This run uses the IHP SG13G2 PDK with a modified .lib file. The gates' delay, capacitance and power values were changed, so the results differ from those of the original IHP SG13G2. The other PDK files (.lef, .gds, wire RC) are unchanged.

File: src/rtl/alu_mul_seq.sv
// Sequential shift-and-add multiplier that performs every addition through
// an external, shared Hack ALU. The result is the low WIDTH bits of a*b.
//
// Ports:
//   clk, rst_n          clock, asynchronous active-low reset
//   start, a, b         request to multiply; operands captured when start is accepted in IDLE
//   busy, done          busy in every state except IDLE; done is a one-cycle pulse in DONE
//   product             registered result, held until the next completion
//   alu_x, alu_y        operands driven to the shared ALU
//   alu_zx..alu_no      Hack ALU control bits (x+y, or all zero when the ALU is not in use)
//   alu_out             combinational ALU result, consumed in the same cycle
module alu_mul_seq #(
  parameter int unsigned WIDTH = 16
) (
  input  logic             clk,
  input  logic             rst_n,
  input  logic             start,
  input  logic [WIDTH-1:0] a,
  input  logic [WIDTH-1:0] b,
  output logic             busy,
  output logic             done,
  output logic [WIDTH-1:0] product,
  output logic [WIDTH-1:0] alu_x,
  output logic [WIDTH-1:0] alu_y,
  output logic             alu_zx,
  output logic             alu_nx,
  output logic             alu_zy,
  output logic             alu_ny,
  output logic             alu_f,
  output logic             alu_no,
  input  logic [WIDTH-1:0] alu_out
);

  localparam logic [2:0] S_IDLE = 3'd0;
  localparam logic [2:0] S_EVAL = 3'd1;
  localparam logic [2:0] S_ADD  = 3'd2;
  localparam logic [2:0] S_DBL  = 3'd3;
  localparam logic [2:0] S_DONE = 3'd4;

  logic [2:0]       state, state_nxt;
  logic [WIDTH-1:0] acc, acc_nxt;
  logic [WIDTH-1:0] mc, mc_nxt;
  logic [WIDTH-1:0] mp, mp_nxt;
  logic [WIDTH-1:0] product_nxt;

  // State and datapath registers
  always_ff @(posedge clk or negedge rst_n) begin
    if (!rst_n) begin
      state   <= S_IDLE;
      acc     <= '0;
      mc      <= '0;
      mp      <= '0;
      product <= '0;
    end else begin
      state   <= state_nxt;
      acc     <= acc_nxt;
      mc      <= mc_nxt;
      mp      <= mp_nxt;
      product <= product_nxt;
    end
  end

  // Next-state, datapath updates and ALU/status decode
  always_comb begin
    state_nxt   = state;
    acc_nxt     = acc;
    mc_nxt      = mc;
    mp_nxt      = mp;
    product_nxt = product;
    busy        = (state != S_IDLE);
    done        = 1'b0;
    alu_x       = '0;
    alu_y       = '0;
    alu_zx      = 1'b0;
    alu_nx      = 1'b0;
    alu_zy      = 1'b0;
    alu_ny      = 1'b0;
    alu_f       = 1'b0;
    alu_no      = 1'b0;

    case (state)
      S_IDLE: begin
        if (start) begin
          acc_nxt   = '0;
          mc_nxt    = a;
          mp_nxt    = b;
          state_nxt = S_EVAL;
        end
      end
      S_EVAL: begin
        if (mp == '0) begin
          product_nxt = acc;
          state_nxt   = S_DONE;
        end else if (mp[0]) begin
          state_nxt = S_ADD;
        end else begin
          state_nxt = S_DBL;
        end
      end
      S_ADD: begin
        // acc + mc through the ALU (f=1 selects x+y)
        alu_x     = acc;
        alu_y     = mc;
        alu_f     = 1'b1;
        acc_nxt   = alu_out;
        state_nxt = S_DBL;
      end
      S_DBL: begin
        // mc + mc doubles the multiplicand; the multiplier shifts right in step
        alu_x     = mc;
        alu_y     = mc;
        alu_f     = 1'b1;
        mc_nxt    = alu_out;
        mp_nxt    = mp >> 1;
        state_nxt = S_EVAL;
      end
      S_DONE: begin
        done      = 1'b1;
        state_nxt = S_IDLE;
      end
      default: begin
        state_nxt = S_IDLE;
      end
    endcase
  end

endmodule

File: config.mk
export PLATFORM = ihp-sg13g2
export DESIGN_NAME = alu_mul_seq
export DESIGN_NICKNAME = d
export VERILOG_FILES = /design/src/rtl/alu_mul_seq.sv
export SDC_FILE = /design/constraint.sdc
export NUM_CORES = 1
export LEC_CHECK = 0
export BUFFER_PORTS_ARGS = -buffer_cell sg13g2_buf_2
export CAP_MARGIN = 20
export CORE_UTILIZATION = 40
export CTS_CLUSTER_SIZE = 6
export DETAILED_ROUTE_END_ITERATION = 10
export LIB_FILES = /design/modified/sg13g2_stdcell_typ_1p20V_25C.lib
export PLACE_DENSITY_LB_ADDON = 0.12
export SETUP_SLACK_MARGIN = 0.05
export SLEW_MARGIN = 25
export SYNTH_ARGS = -nofsm -noshare
export SYNTH_HDL_FRONTEND = slang
export SYNTH_SLANG_ARGS = --single-unit
File: constraint.sdc
create_clock -name clk -period 1.1 [get_ports clk]
set_clock_uncertainty 0.15 [all_clocks]
set_input_delay 0.055 -clock clk [delete_from_list [all_inputs] [get_ports clk]]
set_output_delay 0.055 -clock clk [all_outputs]
set_load 0.02 [all_outputs]
File: ihp-sg13g2_excerpts/config.mk
# Excerpt of ihp-sg13g2/config.mk
# The design's config.mk overrides what is set with ?=.
export DONT_USE_CELLS += \
sg13g2_lgcp_1 \
sg13g2_sighold \
sg13g2_slgcp_1 \
sg13g2_dfrbp_2
export MIN_ROUTING_LAYER    ?= Metal2
export MAX_ROUTING_LAYER    ?= Metal5
File: ihp-sg13g2_excerpts/tech.lef
# Excerpt of ihp-sg13g2/lef/sg13g2_tech.lef
LAYER Metal1
  TYPE ROUTING ;
  DIRECTION HORIZONTAL ;
  PITCH 0.42 ;
  WIDTH 0.16 ;
END Metal1
LAYER Metal2
  TYPE ROUTING ;
  DIRECTION VERTICAL ;
  PITCH 0.48 ;
  WIDTH 0.20 ;
END Metal2
LAYER Metal3
  TYPE ROUTING ;
  DIRECTION HORIZONTAL ;
  PITCH 0.42 ;
  WIDTH 0.20 ;
END Metal3
LAYER Metal4
  TYPE ROUTING ;
  DIRECTION VERTICAL ;
  PITCH 0.48 ;
  WIDTH 0.20 ;
END Metal4
LAYER Metal5
  TYPE ROUTING ;
  DIRECTION HORIZONTAL ;
  PITCH 0.42 ;
  WIDTH 0.20 ;
END Metal5
# Excerpt of ihp-sg13g2/lef/sg13g2_stdcell.lef
SITE CoreSite
  CLASS CORE ;
  SIZE 0.48 BY 3.78 ;
END CoreSite
File: ihp-sg13g2_excerpts/setRC.tcl
# Excerpt of ihp-sg13g2/setRC.tcl
# Resistance in kohm and capacitance in pF, per um of wire. Final timing uses extracted values instead.
set_layer_rc -layer Metal2 -resistance 2.53519E-03 -capacitance 1.69121E-04
set_layer_rc -layer Metal3 -resistance 1.54329E-03 -capacitance 1.82832E-04
set_layer_rc -layer Metal4 -resistance 6.31424E-04 -capacitance 1.66454E-04
set_layer_rc -layer Metal5 -resistance 6.84051E-04 -capacitance 8.57431E-05
set_wire_rc -signal -resistance 2.07259E-03 -capacitance 1.73072E-04
set_wire_rc -clock -resistance 2.48603E-03 -capacitance 1.44812E-04
File: ihp-sg13g2_excerpts/modified/cells.lib
/* modified .lib (not the original values) */
/* An excerpt, not the whole library; the values are the modified ones that the flow read. It holds,
   for a selection of cell families, the type with the most total area after synthesis (run 1). It
   also covers part of the worst setup path after synthesis (run 1). Delay tables are given for some
   arcs of that path, cut to the rows and columns near its slews and loads. Where several tables fit
   an arc's edges, the slowest sets its delay; tables that set no delay on this path are left out.
   Further tables are examples, with their first few index points only. Everything else is left out.
   */
/* /design/modified/sg13g2_stdcell_typ_1p20V_25C.lib (modified) */
library (sg13g2_stdcell_typ_1p20V_25C) {
  delay_model : table_lookup;
  capacitive_load_unit (1,pf);
  leakage_power_unit : "1pW";
  time_unit : "1ns";
  voltage_unit : "1V";
  nom_voltage : 1.2;
  power_lut_template (POWER_7x7ds1) {
    variable_1 : input_transition_time;
    variable_2 : total_output_net_capacitance;
  }
  lu_table_template (TIMING_DELAY_7x7ds1) {
    variable_1 : input_net_transition;
    variable_2 : total_output_net_capacitance;
  }
  power_lut_template (passive_POWER_7x1ds1) {
    variable_1 : input_transition_time;
  }
  cell (sg13g2_a21oi_1) {
    area : 9.072;
    cell_leakage_power : 146.531;
    pin (Y) {
      direction : "output";
      function : "!((A1*A2)+B1)";
      max_capacitance : 0.3;
      timing () {
        related_pin : "A1";
        timing_sense : negative_unate;
        timing_type : combinational;
        cell_rise (TIMING_DELAY_7x7ds1) {
          index_1 ("0.0186, 0.0966");
          index_2 ("0.001, 0.0234, 0.039");
          values ( \
            "0.0351826, 0.134027, 0.201552", \
            "0.0544859, 0.158371, 0.226214" \
          );
        }
      }
    }
    pin (A1) {
      direction : "input";
      capacitance : 0.00265225;
    }
    pin (A2) {
      direction : "input";
      capacitance : 0.00268355;
    }
    pin (B1) {
      direction : "input";
      capacitance : 0.0025329;
    }
  }
  cell (sg13g2_and2_1) {
    area : 9.072;
    cell_leakage_power : 136.234;
    pin (X) {
      direction : "output";
      function : "(A*B)";
      max_capacitance : 0.3;
      timing () {
        related_pin : "A";
        timing_sense : positive_unate;
        timing_type : combinational;
        cell_rise (TIMING_DELAY_7x7ds1) {
          index_1 ("0.0186, 0.0966, 0.174");
          index_2 ("0.001, 0.0234, 0.039");
          values ( \
            "0.0344747, 0.0702426, 0.0929682", \
            "0.0512133, 0.0874874, 0.110173", \
            "0.0621977, 0.0989014, 0.121705" \
          );
        }
      }
    }
    pin (A) {
      direction : "input";
      capacitance : 0.00279682;
    }
    pin (B) {
      direction : "input";
      capacitance : 0.00278973;
    }
  }
  cell (sg13g2_buf_1) {
    area : 7.2576;
    cell_leakage_power : 125.761;
    pin (X) {
      direction : "output";
      function : "A";
      max_capacitance : 0.3;
    }
    pin (A) {
      direction : "input";
      capacitance : 0.00181071;
    }
  }
  cell (sg13g2_buf_16) {
    area : 45.36;
    pin (X) {
      direction : "output";
      function : "A";
      max_capacitance : 4.8;
      timing () {
        related_pin : "A";
        timing_sense : positive_unate;
        timing_type : combinational;
        cell_rise (TIMING_DELAY_7x7ds1) {
          index_1 ("0.0186, 0.0966");
          index_2 ("0.001, 0.3744");
          values ( \
            "0.0330221, 0.0766658", \
            "0.0552299, 0.0995778" \
          );
        }
      }
    }
    pin (A) {
      direction : "input";
      capacitance : 0.0136399;
    }
  }
  cell (sg13g2_buf_8) {
    area : 23.5872;
    pin (X) {
      direction : "output";
      function : "A";
      max_capacitance : 2.4;
      timing () {
        related_pin : "A";
        timing_sense : positive_unate;
        timing_type : combinational;
        cell_rise (TIMING_DELAY_7x7ds1) {
          index_1 ("0.0966, 0.174, 0.3294");
          index_2 ("0.001, 0.1872, 0.312");
          values ( \
            "0.0552703, 0.0989401, 0.124734", \
            "0.0697828, 0.114611, 0.140349", \
            "0.090768, 0.138229, 0.163759" \
          );
        }
      }
    }
    pin (A) {
      direction : "input";
      capacitance : 0.00685262;
    }
  }
  cell (sg13g2_dfrbpq_1) {
    area : 48.9888;
    cell_leakage_power : 704.512;
    pin (Q) {
      direction : "output";
      function : "IQ";
      max_capacitance : 0.3;
      timing () {
        related_pin : "CLK";
        timing_sense : non_unate;
        timing_type : rising_edge;
        cell_fall (TIMING_DELAY_7x7ds1) {
          index_1 ("0.0186, 0.0966");
          index_2 ("0.001, 0.0234");
          values ( \
            "0.114171, 0.154747", \
            "0.142002, 0.182671" \
          );
        }
      }
    }
    pin (CLK) {
      direction : "input";
      capacitance : 0.00296356;
      internal_power () {
        rise_power (passive_POWER_7x1ds1) {
          index_1 ("0.0186, 0.0966, 0.174");
          values ( \
            "0.0117096, 0.0113001, 0.0113281" \
          );
        }
      }
    }
    pin (D) {
      direction : "input";
      capacitance : 0.00151899;
    }
    pin (RESET_B) {
      direction : "input";
      capacitance : 0.00544273;
    }
    ff (IQ,IQN) {
      clear : "RESET_B'";
      clocked_on : "CLK";
      next_state : "D";
    }
  }
  cell (sg13g2_inv_1) {
    area : 5.4432;
    cell_leakage_power : 46.6224;
    pin (Y) {
      direction : "output";
      function : "!(A)";
      max_capacitance : 0.3;
      timing () {
        related_pin : "A";
        timing_sense : negative_unate;
        timing_type : combinational;
        cell_rise (TIMING_DELAY_7x7ds1) {
          index_1 ("0.0186, 0.0966");
          index_2 ("0.001, 0.0234, 0.039");
          values ( \
            "0.0148066, 0.0611258, 0.0922586", \
            "0.02868, 0.0917129, 0.124086" \
          );
        }
      }
    }
    pin (A) {
      direction : "input";
      capacitance : 0.0030395;
    }
  }
  cell (sg13g2_mux2_1) {
    area : 18.144;
    cell_leakage_power : 293.143;
    pin (X) {
      direction : "output";
      function : "(!S*A0)+(S*A1)";
      max_capacitance : 0.3;
      timing () {
        related_pin : "S";
        timing_sense : negative_unate;
        timing_type : combinational;
        when : "(A0 * !A1)";
        cell_fall (TIMING_DELAY_7x7ds1) {
          index_1 ("0.0186, 0.0966");
          index_2 ("0.001, 0.0234");
          values ( \
            "0.108113, 0.159654", \
            "0.134154, 0.185638" \
          );
        }
      }
      internal_power () {
        related_pin : "S";
        rise_power (POWER_7x7ds1) {
          index_1 ("0.0186, 0.0966");
          index_2 ("0.001, 0.0234, 0.039");
          values ( \
            "0.00825986, 0.00860621, 0.00863123", \
            "0.00817674, 0.00850552, 0.00855867" \
          );
        }
      }
    }
    pin (A0) {
      direction : "input";
      capacitance : 0.00319763;
    }
    pin (A1) {
      direction : "input";
      capacitance : 0.0033173;
    }
    pin (S) {
      direction : "input";
      capacitance : 0.00580786;
    }
  }
  cell (sg13g2_nand2_1) {
    area : 7.2576;
    cell_leakage_power : 98.3072;
    pin (Y) {
      direction : "output";
      function : "!(A*B)";
      max_capacitance : 0.3;
      internal_power () {
        related_pin : "B";
        rise_power (POWER_7x7ds1) {
          index_1 ("0.0186, 0.0966");
          index_2 ("0.001, 0.0234, 0.039");
          values ( \
            "0.00195651, 0.00210449, 0.00207974", \
            "0.0018035, 0.00196796, 0.00197317" \
          );
        }
      }
    }
    pin (A) {
      direction : "input";
      capacitance : 0.00230874;
    }
    pin (B) {
      direction : "input";
      capacitance : 0.0023825;
    }
  }
  cell (sg13g2_nand4_1) {
    area : 10.8864;
    pin (Y) {
      direction : "output";
      function : "!(A*B*C*D)";
      max_capacitance : 0.3;
      timing () {
        related_pin : "D";
        timing_sense : negative_unate;
        timing_type : combinational;
        cell_fall (TIMING_DELAY_7x7ds1) {
          index_1 ("0.0186, 0.0966");
          index_2 ("0.001, 0.0234, 0.039");
          values ( \
            "0.0514329, 0.161752, 0.237732", \
            "0.0674523, 0.179791, 0.255995" \
          );
        }
      }
    }
    pin (A) {
      direction : "input";
      capacitance : 0.00229682;
    }
    pin (B) {
      direction : "input";
      capacitance : 0.00240827;
    }
    pin (C) {
      direction : "input";
      capacitance : 0.00242326;
    }
    pin (D) {
      direction : "input";
      capacitance : 0.00239947;
    }
  }
  cell (sg13g2_nor4_2) {
    area : 21.7728;
    cell_leakage_power : 131.693;
    pin (Y) {
      direction : "output";
      function : "!(A+B+C+D)";
      max_capacitance : 0.6;
      timing () {
        related_pin : "A";
        timing_sense : negative_unate;
        timing_type : combinational;
        cell_rise (TIMING_DELAY_7x7ds1) {
          index_1 ("0.0186, 0.0966, 0.174");
          index_2 ("0.001, 0.0468, 0.078");
          values ( \
            "0.0867391, 0.301169, 0.444985", \
            "0.106595, 0.321454, 0.465786", \
            "0.119585, 0.33669, 0.481187" \
          );
        }
      }
      timing () {
        related_pin : "D";
        timing_sense : negative_unate;
        timing_type : combinational;
        cell_rise (TIMING_DELAY_7x7ds1) {
          index_1 ("0.0186, 0.0966");
          index_2 ("0.001, 0.0468");
          values ( \
            "0.0485674, 0.265133", \
            "0.067499, 0.285114" \
          );
        }
      }
    }
    pin (A) {
      direction : "input";
      capacitance : 0.00621959;
    }
    pin (B) {
      direction : "input";
      capacitance : 0.00617453;
    }
    pin (C) {
      direction : "input";
      capacitance : 0.00612582;
    }
    pin (D) {
      direction : "input";
      capacitance : 0.00597669;
    }
  }
  cell (sg13g2_o21ai_1) {
    area : 9.072;
    cell_leakage_power : 134.238;
    pin (Y) {
      direction : "output";
      function : "!((A1+A2)*B1)";
      max_capacitance : 0.3;
      timing () {
        related_pin : "A1";
        timing_sense : negative_unate;
        timing_type : combinational;
        cell_rise (TIMING_DELAY_7x7ds1) {
          index_1 ("0.0186, 0.0966, 0.174");
          index_2 ("0.001, 0.0234, 0.039");
          values ( \
            "0.051468, 0.172193, 0.254858", \
            "0.0734182, 0.197145, 0.280027", \
            "0.0876907, 0.218499, 0.301685" \
          );
        }
      }
    }
    pin (A1) {
      direction : "input";
      capacitance : 0.00269724;
    }
    pin (A2) {
      direction : "input";
      capacitance : 0.00267248;
    }
    pin (B1) {
      direction : "input";
      capacitance : 0.0025677;
    }
  }
  cell (sg13g2_tielo) {
    area : 7.2576;
    cell_leakage_power : 43.9645;
    pin (L_LO) {
      direction : "output";
      function : "0";
    }
  }
}
(results with the modified .lib)
# [Word level (Yosys, flattened, before mapping)]
# Cells that the tools add are included.
[word_totals] register_bits=67 out_inout_bits=56 in_bits=51 word_cells=33
[classes] n_reduce_logical=9 muxes=14 eq_ne=5
[ops] op="$pmux 16 s2" n=4
[ops] op="$mux 16" n=4
[ops] op="$logic_not 16->1" n=1
[ops] op="$pmux 3 s4" n=1
[ops] op="$eq 3x2->1 const B" n=2
[ops] op="$mux 3" n=2
[ops] op="$reduce_and 2->1" n=3
[ops] op="$reduce_bool 2->1" n=2
[ops] op="$eq 3x1->1 const B" n=1
[ops] op="$eq 3x3->1 const B" n=1
[ops] op="$logic_not 3->1" n=1
[ops] op="$mux 1" n=3
[ops] op="$reduce_bool 3->1" n=1
[ops] op="$ne 2x2->1 const B" n=1
[ops] op="$reduce_or 2->1" n=1

# [Longest topological paths before layout]
# Gate-level depths: netlist (run 1).
[depth] depth_word=3 mapped_depth=8 mapped_depth_nobuf=5

# [Worst setup path after synthesis (run 1)]
# No wires, ideal clock.
[synth_timing] path_type="flip-flop to flip-flop" from="register mp[12]" to="register product[10]" required_ns=0.862 period_less_slack_ns=0.888 setup_slack_ns=0.212 arrival_time_ns=0.649 setup_ns=0.088 path_stages_with_launch=7 path_buffers=2 path_cell_list="dfrbpq_1 > nor4_2 > nand4_1 > nor4_2 > buf_8 > buf_16 > mux2_1"
[synth_between] elab_chain_cells=2
[synth_rtl] item="start, declared" line_no="43" text="logic [WIDTH-1:0] mp, mp_nxt;"
[synth_rtl] item="start signal, assigned" line_no="58" text="mp <= mp_nxt;"
[synth_rtl] item="$logic_not 16->1" line_no="91" text="if (mp == '0) begin"
[synth_rtl] item="$reduce_and 2->1 (no source line)"
[synth_rtl] item="end signal, assigned" line_no="59" text="product <= product_nxt;"
[synth_rtl] item="end, declared" line_no="22" text="output logic [WIDTH-1:0] product,"
# Every way passes these cells.
# A chain may end at the register's enable or synchronous reset.

# [Worst setup path after layout (run 1)]
[layout_timing] from="register mp[12]" to="register product[3]"
# The elaborated chain is that of the path after synthesis.

# [Use of the excerpt's cells after synthesis (run 1)]
[synth_cells_by_type] cell="dfrbpq_1" n=67 total_area_um2=3282.2
[synth_cells_by_type] cell="mux2_1" n=67 total_area_um2=1215.6
[synth_cells_by_type] cell="nand2_1" n=66 total_area_um2=479.0
[synth_cells_by_type] cell="o21ai_1" n=17 total_area_um2=154.2
[synth_cells_by_type] cell="a21oi_1" n=16 total_area_um2=145.2
[synth_cells_by_type] cell="and2_1" n=16 total_area_um2=145.2
[synth_cells_by_type] cell="buf_1" n=19 total_area_um2=137.9
[synth_cells_by_type] cell="nor4_2" n=5 total_area_um2=108.9
[synth_cells_by_type] cell="buf_16" n=1 total_area_um2=45.4
[synth_cells_by_type] cell="inv_1" n=6 total_area_um2=32.7
[synth_cells_by_type] cell="buf_8" n=1 total_area_um2=23.6
[synth_cells_by_type] cell="nand4_1" n=1 total_area_um2=10.9
[synth_cells_by_type] cell="tielo" n=1 total_area_um2=7.3
[synth_cells_by_type] cell="types not in the excerpt (12)" n=29 total_area_um2=391.9
[synth_cells_by_type] cell="all cells" n=312 total_area_um2=6179.8

# [Cell delays on the worst setup path before layout (run 1)]
# No wires, ideal clock.
[synth_launch] path_type="flip-flop to flip-flop" launch_clock_arrival_ns=0.0000
[synth_arcs] cell="dfrbpq_1" arc="CLK -> Q" edges="rise -> fall" in_slew_ns=0.0000 load_cap_pF=0.0127 cell_delay_ns=0.1287 t_out_ns=0.1287
[synth_arcs] cell="nor4_2" arc="A -> Y" edges="fall -> rise" in_slew_ns=0.0355 load_cap_pF=0.0025 cell_delay_ns=0.0981 t_out_ns=0.2268
[synth_arcs] cell="nand4_1" arc="D -> Y" edges="rise -> fall" in_slew_ns=0.0666 load_cap_pF=0.0105 cell_delay_ns=0.1086 t_out_ns=0.3354
[synth_arcs] cell="nor4_2" arc="D -> Y" edges="fall -> rise" in_slew_ns=0.0955 load_cap_pF=0.0070 cell_delay_ns=0.0956 t_out_ns=0.4310
[synth_arcs] cell="buf_8" arc="A -> X" edges="rise -> rise" in_slew_ns=0.0990 load_cap_pF=0.0548 cell_delay_ns=0.0684 t_out_ns=0.4993
[synth_arcs] cell="buf_16" arc="A -> X" edges="rise -> rise" in_slew_ns=0.0256 load_cap_pF=0.0543 cell_delay_ns=0.0413 t_out_ns=0.5406
[synth_arcs] cell="mux2_1" arc="S -> X" edges="rise -> fall" in_slew_ns=0.0163 load_cap_pF=0.0015 cell_delay_ns=0.1086 t_out_ns=0.6492
[synth_path_end] arrival_time_ns=0.6492 required_ns=0.8616 setup_slack_ns=0.2124

(results with the modified .lib)
==> metrics.txt, run 1 <==
Slew @ Worst Pin=0.154 ns; TritonCTS clock tree=built; total inserted antenna cells=0; starting utilization of the core area=0.413; Iter 0 DRT Violations=102; cells after synthesis=312; first-pass GRT wire length=21000 microns; max-cap check violation count=0; worst setup path category=reg2reg; minimum setup slack in the final design=0.109 ns; DPL Wire Length=10300 microns; Design Power=11.2 mW; number of rows in the core area=32; time the worst path needs with I/O delays and setup=0.991 ns; count of different cell masters after synthesis=25; Hold Slack=0.0630 ns; delay of the slowest cell on the worst path=0.14 ns; Congestion Overflow GR=0; final hold violation count=0; flip-flop and latch count after synthesis=67; Crit path required time=1.03 ns; CTS H-Tree Depth=4; Relative slew margins=0.939; length of routed wiring on Metal2=7760 microns; Metal3 routed WL=5570 microns; initial antenna violation count=0; via/cell ratio=5.40; count of final max-slew check failures=0; final setup TNS=0 ns; Metal4 routed wirelength=229 microns; failing checks=max-fanout violations; Pwr per Cell Area=1310 mW/mm^2; area enclosed by the die boundary=0.0254 sq mm; final setup vio count=0; Layout area overhead=37.5%; critical path cell sequence=nor4_2 > nand4_1 > buf_2 > nor4_2 > buf_2 > buf_4 > mux2_2; status=finished with violations; average detailed-routed wire length per instance=26.2 microns; horizontal die dimension=159 microns; tapcell count=0; highest ir drop seen on vdd=15200 uV; most common cell after layout, fill and taps aside=sg13g2_buf_2; Total Routing Usage GR=0.0738; floorplan die height=159 microns; via count of the first global-routing pass=3014; crit path capture type=flop; Pre-antenna DRT Iters=4; Yosys Warn Count=1; max-fanout violation count=1; share of final-layout standard cells stronger than drive strength 1=0.275; dpl ws=0.0985 ns; f_max=1.01 GHz; commonest cells after routing, fill and taps aside=sg13g2_buf_2, sg13g2_mux2_1, sg13g2_dfrbpq_1; critical path startpoint category=flop; placer congestion estimate=0.503; Post-route DRC=0; unrepaired setup endpoints after global routing=no; post-route clock period utilization=0.901; layout net count=557; latest clock arrival within the worst-skew pair=0.17 ns; Critical-path top delay cell=sg13g2_dfrbpq_1; most used flip-flop cell after synthesis=sg13g2_dfrbpq_1; register area share after synthesis=0.531; clock-pin transition on the worst setup and hold timing paths=0.02 ns; maximum number of pins on one net before global-route repair=17; maximum buffer depth of the clock tree=2; number of antenna-violating nets in the routed design=0; top fanout value on the critical path=7; Filler cells=815; overall via count from detail_route=2794; CTS Sinks=67; IO Port Bufs=101; Boundary Pins=107; Clk Tree Root Cell=sg13g2_buf_4; Syn Std Cell Area=0.00618 sq mm; Leakage=412 nW; Placeable Area=0.0150 sq mm; total wire length=13600 microns; hold crit path type=reg2reg; data arrival at the endpoint of the critical path=0.92 ns; Num CTS Buffers=17; Avg Synthesized Cell Area=19.8 sq um
## cell type report
cell class	instances	area (sq um)	area share
clock inverter	13	70.8	0.00833
timing repair buffer	198	2100	0.247
clock buffer	17	392	0.0461
inverter	6	32.7	0.00384
multi-input combinational	211	2580	0.304
sequential	67	3280	0.386
tie	5	36.3	0.00427
## state kept, by name (all words and copies together) (netlist names)
signal and cells:
acc 16, mc 16, mp 16, product 16
state 3
## cells in the mapped netlist, types with 3 or more instances
library cell	count	area, sq um
sg13g2_a21oi_1	16	145
sg13g2_and2_1	16	145
sg13g2_buf_1	19	138
sg13g2_buf_2	3	27.2
sg13g2_buf_4	3	43.5
sg13g2_dfrbpq_1	67	3280
sg13g2_inv_1	6	32.7
sg13g2_mux2_1	67	1220
sg13g2_mux2_2	9	180
sg13g2_nand2_1	66	479
sg13g2_nor2_1	4	29.0
sg13g2_nor3_1	3	27.2
sg13g2_nor4_2	5	109
sg13g2_o21ai_1	17	154
## routing by layer
| layer | up-vias | part of all wire | track usage |
|---|---|---|---|
| Metal2 | 1246 | 0.57 | 0.195 |
| Metal4 | 0 | 0.017 | 0 |
| Metal5 | - | 0 | 0 |
| Metal1 | 1508 | - | - |
| Metal3 | 40 | 0.41 | 0.111 |
## metrics by stage
step	instances	cell area (sq um)	utilization
3_5_place_dp	436	7190	0.480
3_3_place_gp	436	7190	0.480
6_report	517	8500	0.567
4_1_cts	516	8470	0.566
5_1_grt	517	8500	0.567
2_1_floorplan	316	6210	-
## worst max-delay path, delay by kind of cell, from the launching register on
kind / cells / cell delay [ns]
simple gates: 3 / 0.30
flops: 1 / 0.14
buf+inv: 3 / 0.18
mux: 1 / 0.13
## cell families after synthesis
group	after synthesis	share of synthesized area
and+or+nand+nor	99	0.137
AOI/OAI and AO/OA	36	0.0546
muxes	76	0.226
other	1	0.00117
DFF	67	0.531
buffers and inverters	33	0.0502
## worst paths after layout
path	slack (ns)	start	endpoint	cells past startpoint
worst max-delay path	0.11	mp[12]	product[3]	7
worst min-delay path	0.06	acc[9]	acc[9]	2
worst max register to register	0.11	mp[12]	product[3]	7
worst min register to register	0.06	acc[9]	acc[9]	2
max in group asynchronous	0.42	rst_n	acc[15]	4
min in group asynchronous	0.10	rst_n	mc[9]	2
## power breakdown
group,total (mW),internal [mW],switching [mW]
clock network,2.19,1.50,0.686
registers,5.28,4.82,0.456
logic,3.70,2.01,1.69
## what timing repair did
| item | 4_1_cts | 5_1_grt |
|---|---|---|
| endpoints found under the hold margin | 57 | 0 |
| hold buffers | 50 | 0 |
| setup buffers | 0 | 1 |
| resized for setup | 0 | 3 |
| setup endpoints to repair | 0 | 14 |
(Power assumes the default switching activity.)
==> run 2: changes to the inputs <==
- CORE_UTILIZATION: 40 -> 45
(results with the modified .lib)
==> metrics.txt, run 2 (synthesized netlist as in run 1, its figures left out) <==
Crit path required time=1.03 ns (about the same); data arrival at the endpoint of the critical path=0.94 ns (+0.02 ns); Iter 0 DRT Violations=126 (+24%); Slew @ Worst Pin=0.193 ns (+0.0394 ns); Post-route DRC=0 (unchanged); share of power burned in the clock network=0.194 (-0.002); latest clock arrival within the worst-skew pair=0.17 ns (about the same); delay of the slowest cell on the worst path=0.14 ns (about the same); startpoint of the worst setup timing path=mp[4]; share of final-layout standard cells stronger than drive strength 1=0.280 (+0.00534); Post-Layout Inst Area=0.00856 sq mm (+0.79%); Pre-antenna DRT Iters=4 (unchanged); most common cell after layout, fill and taps aside=sg13g2_buf_2; Switching Power=2.89 mW (+2.1%); proportion of power drawn by flip-flops and latches=0.472 (about the same); Critical-path top delay cell=sg13g2_dfrbpq_1; final hold violation count=0 (unchanged); maximum number of pins on one net before global-route repair=17 (unchanged); max-cap check violation count=0 (unchanged); commonest cells after routing, fill and taps aside=sg13g2_buf_2, sg13g2_mux2_1, sg13g2_nand2_1; status=finished with violations; worst setup path category=reg2reg; crit path capture type=flop; count of final max-slew check failures=0 (unchanged); placer congestion estimate=0.540 (+7.4%); Hold Slack=0.0594 ns (-0.00361 ns); Pwr per Cell Area=1320 mW/mm^2 (+0.28%); Total Routing Usage GR=0.0816 (+0.00773); dominant delay contributor by cell family on the critical path=simple AND/OR/NAND/NOR gates; Critical R2R Launch=mp[4]; starting utilization of the core area=0.467 (+0.0547); Placeable Area=0.0132 sq mm (-12%); total inserted antenna cells=0 (unchanged); horizontal die dimension=152 microns (-4.5%); post-route clock period utilization=0.915 (+0.0143); Metal3 routed WL=6150 microns (+10%); Area after DPL=0.00722 sq mm (+0.40%); Clk Tree Root Cell=sg13g2_buf_4; max-fanout violation count=1 (unchanged); maximum buffer depth of the clock tree=2 (unchanged); f_max=0.993 GHz (-1.6%); hold crit path type=in2reg; hold path startpoint=alu_out[13]; Relative slew margins=0.923 (-0.0157); design internal power=8.40 mW (+0.75%); Filler cells=636 (-22%); Congestion Overflow GR=0 (unchanged); final setup TNS=0 ns (unchanged); IO Port Bufs=101 (unchanged); floorplan die height=152 microns (-4.5%); Boundary Pins=107 (unchanged); Design Power=11.3 mW (+1.1%); top sig layer=Metal4; via/cell ratio=5.36 (-0.89%); CTS Sinks=67 (unchanged); time the worst path needs with I/O delays and setup=1.01 ns (+0.0157 ns); switching share of power=0.256 (+0.00245); layout net count=565 (+1.4%); DPL Wire Length=10400 microns (+1.8%); length of routed wiring on Metal2=7400 microns (-4.6%); critical path startpoint category=flop; Buf+Inv Stages, Crit Path=4 (+1); combinational cell fraction of total power=0.334 (+0.002); CTS H-Tree Depth=4 (unchanged); TritonCTS clock tree=built; final setup vio count=0 (unchanged); failing checks=max-fanout violations; tapcell count=0 (unchanged); Layout area overhead=38.5%; first-pass GRT wire length=20700 microns (-1.3%); average detailed-routed wire length per instance=26.4 microns (+0.57%); total wire length=13800 microns (+2.1%); top fanout value on the critical path=4 (-3); via count of the first global-routing pass=2937 (-2.6%); number of antenna-violating nets in the routed design=0 (unchanged); Metal4 routed wirelength=295 microns (+29%); Leakage=331 nW (-20%); number of rows in the core area=30 (-6.3%); Num CTS Buffers=17 (unchanged); highest ir drop seen on vdd=16400 uV (+7.5%); overall via count from detail_route=2812 (+0.64%); initial antenna violation count=0 (unchanged); clock-pin transition on the worst setup and hold timing paths=0.02 ns (about the same); critical path cell sequence=nor4_2 > nand4_1 > buf_2 > nor4_2 > buf_4 > buf_1 > buf_1 > mux2_1; unrepaired setup endpoints after global routing=no; area enclosed by the die boundary=0.0232 sq mm (-8.7%)
-- run 2: changes by cell type in the layout (fill, tap and decap cells not counted), sizes merged --
| cell | change |
|---|---|
| buf | +8 |
-- run 2: final cells by class --
type / count / area [sq um] / share of cell area
Clock buffer: 17 / 392 / 0.0458
Multi-Input combinational cell: 211 / 2580 / 0.301
Sequential cell: 67 / 3290 / 0.384
Timing Repair Buffer: 206 / 2160 / 0.253
Inverter: 6 / 32.7 / 0.00381
Tie cell: 5 / 36.3 / 0.00424
Clock inverter: 13 / 70.8 / 0.00826
-- run 2: worst reg2reg max path, delay by kind of cell (launching register included) --
family / cells / stage delay, ns
buffers and inverters: 4 / 0.21
flip-flops: 1 / 0.14
multiplexers: 1 / 0.11
AND/OR/NAND/NOR: 3 / 0.30
-- run 2: power by group through the flow --
stage                     clock network (mW)  registers [mW]  logic (mW)
after floorplan                            0            5.16        2.47
after global placement                     0            5.32        3.58
after detailed placement                   0            5.34        3.60
after CTS                               2.23            5.32        3.76
after global routing                    2.35            5.44        4.06
final                                   2.19            5.33        3.77
-- run 2: worst paths after layout --
kind                                    end  slack (ns)  cells after the start
worst max-delay path            product[13]        0.09                      8
worst min-delay path                acc[13]        0.06                      4
worst max register to register  product[13]        0.09                      8
worst min register to register       acc[8]        0.06                      2
max in group asynchronous            mc[12]        0.44                      4
min in group asynchronous             mp[9]        0.07                      2
-- run 2: repair_timing --
item,CTS,global route
resized for setup,0,9
setup endpoints to repair,0,19
endpoints found under the hold margin,70,0
hold buffers,50,0
setup buffers,0,5
-- run 2: metal layers --
metal   vias to the layer above  GRT usage
Metal4                        0    0.00137
Metal1                     1519          -
Metal3                       45      0.129
Metal2                     1248      0.205
Metal5                        -          0
-- run 2: through the flow --
stage,instances,util,worst slack (ns)
2_1_floorplan,316,-,0.212
3_3_place_gp,440,0.546,0.0782
3_5_place_dp,440,0.546,0.0715
4_1_cts,520,0.643,0.0649
5_1_grt,525,0.647,0.0376
6_report,525,0.647,0.0934
